===== config.mk =====
export PLATFORM = asap7
export DESIGN_NAME = mesi_line_ctrl
export DESIGN_NICKNAME = d
export VERILOG_FILES = /design/src/rtl/mesi_pkg.sv /design/src/rtl/mesi_state_table.sv /design/src/rtl/mesi_line_ctrl.sv
export SDC_FILE = /design/constraint.sdc
export NUM_CORES = 1
export LEC_CHECK = 0
export BUFFER_PORTS_ARGS = -buffer_cell BUFx2_ASAP7_75t_R
export CAP_MARGIN = 15
export CORE_ASPECT_RATIO = 1.2
export CORE_MARGIN = 1.5
export CORE_UTILIZATION = 45
export CORNER = BC
export DETAILED_ROUTE_END_ITERATION = 16
export PLACE_DENSITY = 0.7
export SLEW_MARGIN = 20
export SYNTH_ARGS = -nofsm -noshare
export SYNTH_HDL_FRONTEND = slang
export SYNTH_SLANG_ARGS = --single-unit

===== constraint.sdc =====
# times in ps, capacitances in fF
create_clock -name clk -period 330 [get_ports clk]
set_input_delay 16.5 -clock clk [delete_from_list [all_inputs] [get_ports clk]]
set_output_delay 16.5 -clock clk [all_outputs]
set_load 0.5 [all_outputs]

===== src/rtl/mesi_pkg.sv =====
// Shared MESI encodings, controller state type and the snoop transition
// used by the per-line state table.
package mesi_pkg;

  localparam logic [1:0] ST_INVALID   = 2'b00;
  localparam logic [1:0] ST_MODIFIED  = 2'b01;
  localparam logic [1:0] ST_SHARED    = 2'b10;
  localparam logic [1:0] ST_EXCLUSIVE = 2'b11;

  localparam logic [1:0] BUS_INVALIDATE = 2'b00;
  localparam logic [1:0] BUS_WRITE_MISS = 2'b01;
  localparam logic [1:0] BUS_READ_MISS  = 2'b10;
  localparam logic [1:0] BUS_NONE       = 2'b11;

  typedef enum logic [1:0] {
    CTRL_IDLE,
    CTRL_EVAL,
    CTRL_BUS,
    CTRL_COMMIT
  } ctrl_state_t;

  typedef struct packed {
    logic [1:0] state;
    logic       wb;
  } snoop_res_t;

  function automatic snoop_res_t snoop_apply(input logic [1:0] state, input logic [1:0] cmd);
    snoop_res_t res;
    res.state = state;
    res.wb    = 1'b0;
    case (cmd)
      BUS_READ_MISS: begin
        if (state == ST_MODIFIED) begin
          res.state = ST_SHARED;
          res.wb    = 1'b1;
        end else if (state == ST_EXCLUSIVE) begin
          res.state = ST_SHARED;
        end
      end
      BUS_WRITE_MISS, BUS_INVALIDATE: begin
        res.state = ST_INVALID;
        res.wb    = (state == ST_MODIFIED);
      end
      default: ;
    endcase
    return res;
  endfunction

endpackage


===== src/rtl/mesi_state_table.sv =====
// LINES x 2-bit MESI state array: one combinational read port, one write
// port, and a snoop port that is applied on top of a same-cycle write.
module mesi_state_table
  import mesi_pkg::*;
#(
  parameter int LINES = 16,
  parameter int IDX_W = 4
) (
  input  logic             clk,
  input  logic             rst,
  input  logic [IDX_W-1:0] rd_line,
  output logic [1:0]       rd_state,
  input  logic             wr_en,
  input  logic [IDX_W-1:0] wr_line,
  input  logic [1:0]       wr_state,
  input  logic             snoop_valid,
  input  logic [1:0]       snoop_cmd,
  input  logic [IDX_W-1:0] snoop_line,
  output logic             wb_valid,
  output logic [IDX_W-1:0] wb_line
);

  logic [1:0] table_reg  [LINES];
  logic [1:0] table_next [LINES];
  logic [1:0] snoop_base;
  snoop_res_t snoop_res;

  assign rd_state = table_reg[rd_line];

  // A snoop landing on a line being committed acts on the committed value.
  assign snoop_base = (wr_en && wr_line == snoop_line) ? wr_state : table_reg[snoop_line];
  assign snoop_res  = snoop_apply(snoop_base, snoop_cmd);

  assign wb_valid = snoop_valid & snoop_res.wb;
  assign wb_line  = wb_valid ? snoop_line : '0;

  for (genvar gi = 0; gi < LINES; gi++) begin : g_entry
    assign table_next[gi] =
      (snoop_valid && snoop_line == IDX_W'(gi)) ? snoop_res.state :
      (wr_en && wr_line == IDX_W'(gi))          ? wr_state        :
                                                  table_reg[gi];
  end

  always_ff @(posedge clk or posedge rst) begin
    if (rst) begin
      for (int i = 0; i < LINES; i++) table_reg[i] <= ST_INVALID;
    end else begin
      for (int i = 0; i < LINES; i++) table_reg[i] <= table_next[i];
    end
  end

endmodule


===== src/rtl/mesi_line_ctrl.sv =====
// Sequential MESI line controller: looks up line state, drives the external
// combinational FSM_MESI, runs the bus handshake and commits the result.
module mesi_line_ctrl
  import mesi_pkg::*;
#(
  parameter int LINES = 16,
  parameter int IDX_W = 4
) (
  input  logic             clk,
  input  logic             rst,
  input  logic             cpu_req_valid,
  output logic             cpu_req_ready,
  input  logic             cpu_req_write,
  input  logic [IDX_W-1:0] cpu_req_line,
  output logic             cpu_resp_valid,
  output logic [1:0]       cpu_resp_state,
  output logic [1:0]       fsm_state_in,
  output logic             fsm_write_hit,
  output logic             fsm_read_hit,
  output logic             fsm_write_miss,
  output logic             fsm_read_miss,
  input  logic [1:0]       fsm_state_next,
  input  logic [1:0]       fsm_bus_next,
  output logic             bus_req_valid,
  input  logic             bus_req_ready,
  output logic [1:0]       bus_req_cmd,
  output logic [IDX_W-1:0] bus_req_line,
  input  logic             snoop_valid,
  input  logic [1:0]       snoop_cmd,
  input  logic [IDX_W-1:0] snoop_line,
  output logic             wb_valid,
  output logic [IDX_W-1:0] wb_line
);

  ctrl_state_t      state_reg, state_next;
  logic             write_reg, write_next;
  logic [IDX_W-1:0] line_reg, line_next;
  logic [1:0]       st_reg, st_next;
  logic [1:0]       ns_reg, ns_next;
  logic [1:0]       cmd_reg, cmd_next;
  logic             retry_reg, retry_next;

  logic [IDX_W-1:0] lookup_line;
  logic [1:0]       rd_state;
  logic [1:0]       lookup_state;
  snoop_res_t       lookup_res;
  logic             snoop_live;
  logic             inflight_snoop;
  logic             hit;
  logic             need_bus;
  logic             tbl_wr_en;

  mesi_state_table #(
    .LINES(LINES),
    .IDX_W(IDX_W)
  ) u_table (
    .clk        (clk),
    .rst        (rst),
    .rd_line    (lookup_line),
    .rd_state   (rd_state),
    .wr_en      (tbl_wr_en),
    .wr_line    (line_reg),
    .wr_state   (ns_reg),
    .snoop_valid(snoop_valid),
    .snoop_cmd  (snoop_cmd),
    .snoop_line (snoop_line),
    .wb_valid   (wb_valid),
    .wb_line    (wb_line)
  );

  // Lookups forward a same-cycle snoop so the latched state is never stale.
  assign lookup_line    = (state_reg == CTRL_IDLE) ? cpu_req_line : line_reg;
  assign snoop_live     = snoop_valid && (snoop_cmd != BUS_NONE);
  assign lookup_res     = snoop_apply(rd_state, snoop_cmd);
  assign lookup_state   = (snoop_live && snoop_line == lookup_line) ? lookup_res.state : rd_state;
  assign inflight_snoop = snoop_live && (snoop_line == line_reg);

  assign hit      = (st_reg != ST_INVALID);
  assign need_bus = !hit || (write_reg && st_reg == ST_SHARED);

  always_ff @(posedge clk or posedge rst) begin
    if (rst) begin
      state_reg <= CTRL_IDLE;
      write_reg <= 1'b0;
      line_reg  <= '0;
      st_reg    <= ST_INVALID;
      ns_reg    <= ST_INVALID;
      cmd_reg   <= BUS_NONE;
      retry_reg <= 1'b0;
    end else begin
      state_reg <= state_next;
      write_reg <= write_next;
      line_reg  <= line_next;
      st_reg    <= st_next;
      ns_reg    <= ns_next;
      cmd_reg   <= cmd_next;
      retry_reg <= retry_next;
    end
  end

  always_comb begin
    state_next     = state_reg;
    write_next     = write_reg;
    line_next      = line_reg;
    st_next        = st_reg;
    ns_next        = ns_reg;
    cmd_next       = cmd_reg;
    retry_next     = retry_reg;
    tbl_wr_en      = 1'b0;
    cpu_req_ready  = 1'b0;
    cpu_resp_valid = 1'b0;
    cpu_resp_state = ST_INVALID;
    fsm_state_in   = ST_INVALID;
    fsm_write_hit  = 1'b0;
    fsm_read_hit   = 1'b0;
    fsm_write_miss = 1'b0;
    fsm_read_miss  = 1'b0;
    bus_req_valid  = 1'b0;
    bus_req_cmd    = 2'b00;
    bus_req_line   = '0;

    case (state_reg)
      CTRL_IDLE: begin
        cpu_req_ready = !rst;
        if (cpu_req_valid) begin
          write_next = cpu_req_write;
          line_next  = cpu_req_line;
          st_next    = lookup_state;
          retry_next = 1'b0;
          state_next = CTRL_EVAL;
        end
      end
      CTRL_EVAL: begin
        fsm_state_in   = st_reg;
        fsm_write_hit  = write_reg && hit;
        fsm_read_hit   = !write_reg && hit;
        fsm_write_miss = write_reg && !hit;
        fsm_read_miss  = !write_reg && !hit;
        ns_next        = fsm_state_next;
        cmd_next       = fsm_bus_next;
        if (inflight_snoop) begin
          st_next    = lookup_state;
          retry_next = 1'b0;
          state_next = CTRL_EVAL;
        end else if (need_bus) begin
          state_next = CTRL_BUS;
        end else begin
          state_next = CTRL_COMMIT;
        end
      end
      CTRL_BUS: begin
        bus_req_valid = 1'b1;
        bus_req_cmd   = cmd_reg;
        bus_req_line  = line_reg;
        if (inflight_snoop) retry_next = 1'b1;
        // The request is already on the bus, so a retry waits for the grant.
        if (bus_req_ready) begin
          if (retry_reg || inflight_snoop) begin
            st_next    = lookup_state;
            retry_next = 1'b0;
            state_next = CTRL_EVAL;
          end else begin
            state_next = CTRL_COMMIT;
          end
        end
      end
      CTRL_COMMIT: begin
        tbl_wr_en      = 1'b1;
        cpu_resp_valid = 1'b1;
        cpu_resp_state = ns_reg;
        state_next     = CTRL_IDLE;
      end
      default: state_next = CTRL_IDLE;
    endcase
  end

endmodule


==> results.yml, run 1 <==
routing:
  num_vias: 4863
  dr.pass1.iters: 4
  detail_route.wl_per_cell_um: 2.27
  wirelength_um: 1510
  drtIter0Drc: 120
  drc: 0
  vias_per_cell: 7.33
  postRouteAntennaNets: 0
cells_and_area:
  nets: 590
  diodes: 0
  area_growth_pct: 12.4
  nFillCells: 711
  largest_reg_flops: 32
  layout_commonest_cell: "NAND2x1"
  final_cell_mix: "NAND2x1, BUFx2, OA21x2"
  drive_above_1_share: 0.354
critical_path:
  ff2ff_setup_slack_ps: 30
  start_kind: "flop"
  worstPathArrival_ps: 334
  regToRegEndpoint: "st_reg[1]"
  end_kind: "flop"
  worstSetupPathType: "flop to flop"
  worst_ep_required_time_ps: 363
  r2r-start: "state_reg[0]"
  r2r_cells: 6
  worstPathMaxFanout: 16
power_and_ir_drop:
  power_frac_clock: 0.083
  p_comb_frac: 0.631
  p_int_uw: 999
  pwr-share-seq: 0.286
  p_leak_uw: 0.0347
  switching_share: 0.432
  power_uw: 1760
  ir_drop_uv: 10600
  cellPowerDensity_nw_per_um2: 26000
  power.switching_uw: 760
timing:
  fin_skew_ps: 2.83
  relSlewSlack: 0.648
  hold_viol_final: 0
  finalSetupTns_ps: 0
  period_needed_ps: 300
  finalSetupViolCount: 0
  rsz0062_at_grt: "no"
  worst_pin_slew_ps: 113
  fmax_ghz: 3.33
  min_period_over_period: 0.910
  drv_slew: 0
yosys:
  ys_warn_count: 1
  synth_xor_area_frac: 0.0213
  synthCells: 485
  synth_compound_area_frac: 0.328
  syn-cell-area_um2: 60.1
  yosysSeqAreaShare: 0.290
  synth_comb_area_leader: "compound AO/OA/AOI/OAI gates"
  ys_ff_latch: 46
  synthAdderAreaFrac: 0
  avgSynthCellArea_um2: 0.124
  yosysUniqueCellTypes: 37
  synthSimpleGateAreaFrac: 0.270
clocking:
  cts_setup_buffers: 0
  clkTransAtPathRegs_ps: 20
  cts_sinks: 46
  root_buffer: "BUFx4"
  clockBufferDepth: 2
  cts_buffers: 5
  insertion_delay_ps: 44
  cts_tree: "built"
  htreeDepth: 2
  cts_resized: 0
min_path:
  worstHoldStart: "cpu_req_line[1]"
  worst_hold_path.num_cells: 3
  holdCritPathClass: "input port to flop"
  min_to: "line_reg[1]"
global_routing:
  grt-ovfl-total: 0
  grt_max_degree: 47
  grt_use_total: 0.0864
  grt_pass1_vias: 4526
  grt_pass1_wl_um: 2340
placement:
  dpl.hpwl_um: 1130
  port_buffers: 41
  place_congestion: 0.603
run:
  cap_violations: 0
die:
  io_pins: 42
  start_util: 0.460
  coreArea_um2: 131
  die_area_um2: 212
  die_x_um: 13.6
  rows: 46
  die_h_um: 15.7
outcome:
  status: "complete, no violations"
[per-layer routing]
layer,GRT usage,vias up,wire [um]
M1,-,1829,-
M4,0.0189,29,151
M5,0.0183,0,34
M6,0,0,0
M7,0,-,0
M2,0.184,2659,509
M3,0.194,346,811
[cell families after synthesis]
kind of cell           count (synthesis)
flip-flops                            46
AND/OR/NAND/NOR                      179
XOR/XNOR                               8
buffers and inverters                 81
AO/OA/AOI/OAI                        170
other                                  1
[worst max-delay path by stage]
stage                            start        end  slack (ps)
after detailed placement  state_reg[0]  st_reg[1]          37
after floorplan           state_reg[0]  st_reg[1]          85
after CTS                 state_reg[0]  st_reg[1]          35
after global routing      state_reg[0]  st_reg[1]          23
after global placement    state_reg[0]  st_reg[1]          43
final                     state_reg[0]  st_reg[1]          30
[final cells by class]
class,count,area [um^2],area share
multi-input combinational,357,37.3,0.551
tap,92,2.68,0.0397
timing repair buffer,68,5.18,0.0766
clock buffer,7,0.919,0.0136
sequential,46,17.4,0.258
clock inverter,1,0.0875,0.00129
tie,46,2.01,0.0298
inverter,46,2.01,0.0298
[cells in the mapped netlist]
cell         count  area [um^2]
AND2x2          22         1.92
AND2x4           1        0.146
AND3x1          31         2.71
AND4x1          13         1.33
AND5x2           1        0.292
AO211x2          1        0.233
AO21x1          45         3.94
AO21x2           4        0.408
AO221x1          4        0.583
AO221x2          1        0.160
AO222x2          1        0.175
AO22x1           3        0.394
AO32x1           1        0.117
AOI211x1        19         3.32
AOI21x1          3        0.350
AOI221x1         3        0.612
BUFx2           17         1.24
BUFx3            5        0.437
BUFx4f           6        0.700
BUFx6f           7         1.02
DFFASRHQNx1     46         17.4
INVx1           46         2.01
NAND2x1         69         6.04
NAND2x2          1        0.146
NOR2x1          18         1.57
NOR2x2           1        0.146
OA211x2         25         2.92
OA21x2          48         4.90
OA33x2           5        0.729
OAI21x1          5        0.583
OAI22x1          2        0.292
OR2x2            7        0.612
OR3x1           13         1.14
OR4x1            2        0.204
TIEHIx1          1       0.0437
XNOR2x2          4        0.642
XOR2x2           4        0.642
[worst max-delay path, stage by stage (launching register included)]
cell	delay [ps]
DFFASRHQNx1	75
AND3x1	61
NOR2x2	43
XNOR2x2	30
AND5x2	31
AND4x1	24
AO211x2	17
[stage by stage]
step                      utilization  setup slack (ps)  cells  hold WS, ps  cell area [um^2]
after floorplan                     -              85.3    530         21.4              62.1
after global placement          0.500              42.6    639         33.3              65.4
after detailed placement        0.500              37.0    639         33.3              65.4
after CTS                       0.517              34.9    663        0.108              67.6
after global routing            0.517              23.4    663        0.337              67.6
final                           0.517              29.6    663        0.759              67.6
[power by group through the flow]
stage | clock, uW | combinational [uW] | sequential, uW
after floorplan | 0 | 1030 | 462
after global placement | 0 | 1090 | 507
after detailed placement | 0 | 1100 | 508
after CTS | 147 | 1110 | 502
after global routing | 152 | 1160 | 510
final | 145 | 1110 | 503
[what timing repair did]
item / in CTS / in global routing
endpoints found under the setup margin: 0 / 0
endpoints found under the hold margin: 10 / 0
hold buffers: 16 / 0
Power figures use the tool's default switching activity.
==> run 2: changes to the inputs <==
--- a/config.mk
+++ b/config.mk
@@ -9,10 +9,11 @@
 export CAP_MARGIN = 15
 export CORE_ASPECT_RATIO = 1.2
 export CORE_MARGIN = 1.5
-export CORE_UTILIZATION = 45
+export CORE_UTILIZATION = 30
 export CORNER = BC
 export DETAILED_ROUTE_END_ITERATION = 16
-export PLACE_DENSITY = 0.7
+export PLACE_DENSITY = 0.53
+export SKIP_LAST_GASP = 1
 export SLEW_MARGIN = 20
 export SYNTH_ARGS = -nofsm -noshare
 export SYNTH_HDL_FRONTEND = slang
==> constraint.sdc (replaced) <==
# times in ps, capacitances in fF
create_clock -name clk -period 330 [get_ports clk]
set_input_delay 16.5 -clock clk [delete_from_list [all_inputs] [get_ports clk]]
set_output_delay 16.5 -clock clk [all_outputs]
set_load 1 [all_outputs]
==> run 2 against run 1 <==
  * Wire length is 9.6% higher
  * Critical endpoint is now wb_line[1]
  * Critical path depth is 1 higher
  * Hold slack gained 2.0 ps
  * Non-clock buffer count is 2 higher
==> results.yml, run 2 (same netlist as run 1, synthesis figures left out) <==
power_and_ir_drop:
  cellPowerDensity_nw_per_um2: 26000
  p_int_uw: 1000
  power_uw: 1770
  p_comb_frac: 0.627
  pwr-share-seq: 0.290
  power.switching_uw: 773
  p_leak_uw: 0.0348
  power_frac_clock: 0.083
  switching_share: 0.436
  ir_drop_uv: 4950
critical_path:
  r2r_cells: 7
  worstSetupPathType: "flop to primary output"
  critical-path-top-delay-family: "simple AND/OR/NAND/NOR gates"
  worstPathMaxFanout: 8
  worst_ep_required_time_ps: 314
  regToRegEndpoint: "st_reg[1]"
  cp_slowest_stage_delay_ps: 63
  ff2ff_setup_slack_ps: 55
  slowest_stage: "DFFASRHQNx1"
  start_kind: "flop"
  critPathBufInv: 1
  r2r-start: "state_reg[0]"
  end_kind: "primary output"
  worstPathArrival_ps: 263
  crit_chain: "XOR2x2, AND4x1, AND2x4, AND3x1, OA21x2, AND2x2, BUFx2"
placement:
  place_congestion: 0.568
  dpl.hpwl_um: 1260
  port_buffers: 41
min_path:
  worstHoldStart: "cpu_req_line[1]"
  holdCritPathClass: "input port to flop"
  min_to: "line_reg[1]"
  worst_hold_path.num_cells: 3
clocking:
  cts_setup_buffers: 0
  cts_buffers: 5
  htreeDepth: 2
  cts_resized: 0
  root_buffer: "BUFx4"
  insertion_delay_ps: 45
  clkTransAtPathRegs_ps: 20
  clockBufferDepth: 2
  cts_sinks: 46
  cts_tree: "built"
global_routing:
  grt_pass1_vias: 4380
  grt-ovfl-total: 0
  grt_use_total: 0.0677
  grt_max_degree: 33
  grt_pass1_wl_um: 2490
die:
  die_h_um: 18.5
  die_x_um: 15.9
  io_pins: 42
  start_util: 0.303
  rows: 57
  die_area_um2: 295
  coreArea_um2: 199
timing:
  period_needed_ps: 279
  worst_pin_slew_ps: 157
  rsz0062_at_grt: "no"
  finalSetupTns_ps: 0
  fin_skew_ps: 3.92
  fmax_ghz: 3.58
  relSlewSlack: 0.510
  min_period_over_period: 0.846
  finalSetupViolCount: 0
  drv_slew: 0
  hold_viol_final: 0
cells_and_area:
  nets: 592
  nFillCells: 1047
  largest_reg_flops: 32
  layout_commonest_cell: "NAND2x1"
  diodes: 0
  ff_latch_area_um2: 17.4
  drive_above_1_share: 0.355
  area_growth_pct: 13.6
  final_cell_mix: "NAND2x1, BUFx2, OA21x2"
  multiInputGateArea_um2: 37.3
  postLayoutCoreUtil: 0.344
routing:
  m3WireLength_um: 865
  drc: 0
  dr.pass1.iters: 6
  postRouteAntennaNets: 0
  detail_route.wl_per_cell_um: 2.41
  wl_m2_um: 650
  drtIter0Drc: 127
  num_vias: 4918
  dr_wl_m4_um: 106
  vias_per_cell: 7.17
  wirelength_um: 1650
outcome:
  status: "complete, no violations"
run:
  cap_violations: 0
## run 2: power by group through the flow
stage | combinational [uW] | sequential (uW) | clock, uW
after global routing | 1160 | 522 | 156
after CTS | 1110 | 512 | 150
after global placement | 1100 | 519 | 0
final | 1110 | 514 | 148
after floorplan | 1040 | 462 | 0
after detailed placement | 1100 | 519 | 0
## run 2: metrics by stage
| step | std cells | setup slack [ps] | hold slack, ps | area (um^2) |
|---|---|---|---|---|
| 3_5_place_dp | 661 | 60.4 | 33.2 | 66.0 |
| 6_report | 686 | 50.8 | 2.81 | 68.3 |
| 2_1_floorplan | 530 | 85.3 | 21.4 | 62.1 |
| 3_3_place_gp | 661 | 64.3 | 33.1 | 66.0 |
| 5_1_grt | 686 | 41.3 | 0.427 | 68.3 |
| 4_1_cts | 684 | 49.1 | 0.152 | 68.2 |
## run 2: layout make-up
class | instances | share of cell area
tie | 46 | 0.0294
clock buffer | 7 | 0.0143
multi-input combinational | 357 | 0.545
sequential | 46 | 0.255
timing repair buffer | 70 | 0.0779
tap | 114 | 0.0486
inverter | 46 | 0.0294
## run 2: metal layers
layer  share of wire  vias to the layer above  track usage
M6                 0                        0            0
M2              0.39                     2813        0.158
M5             0.018                        0       0.0135
M1                 -                     1832            -
M4             0.064                       21      0.00934
M7                 0                        -            0
M3              0.52                      252        0.145
## run 2: tightest hold or removal path, stage by stage
cell and delay [ps]:
BUFx2 10, BUFx2 15, OA21x2 17
## run 2: timing repair
action,4_1_cts,5_1_grt
hold endpoints to repair,10,2
hold buffers,16,2
endpoints found under the setup margin,0,0
## run 2: worst max-delay path by stage
stage                     slack [ps]         start          to  cells after the start
after CTS                         49   line_reg[0]  wb_line[1]                      7
after global routing              41   line_reg[0]  wb_line[1]                      7
final                             51   line_reg[0]  wb_line[1]                      7
after detailed placement          60  state_reg[0]   st_reg[1]                      7
after floorplan                   85  state_reg[0]   st_reg[1]                      8
after global placement            64  state_reg[0]   st_reg[1]                      7
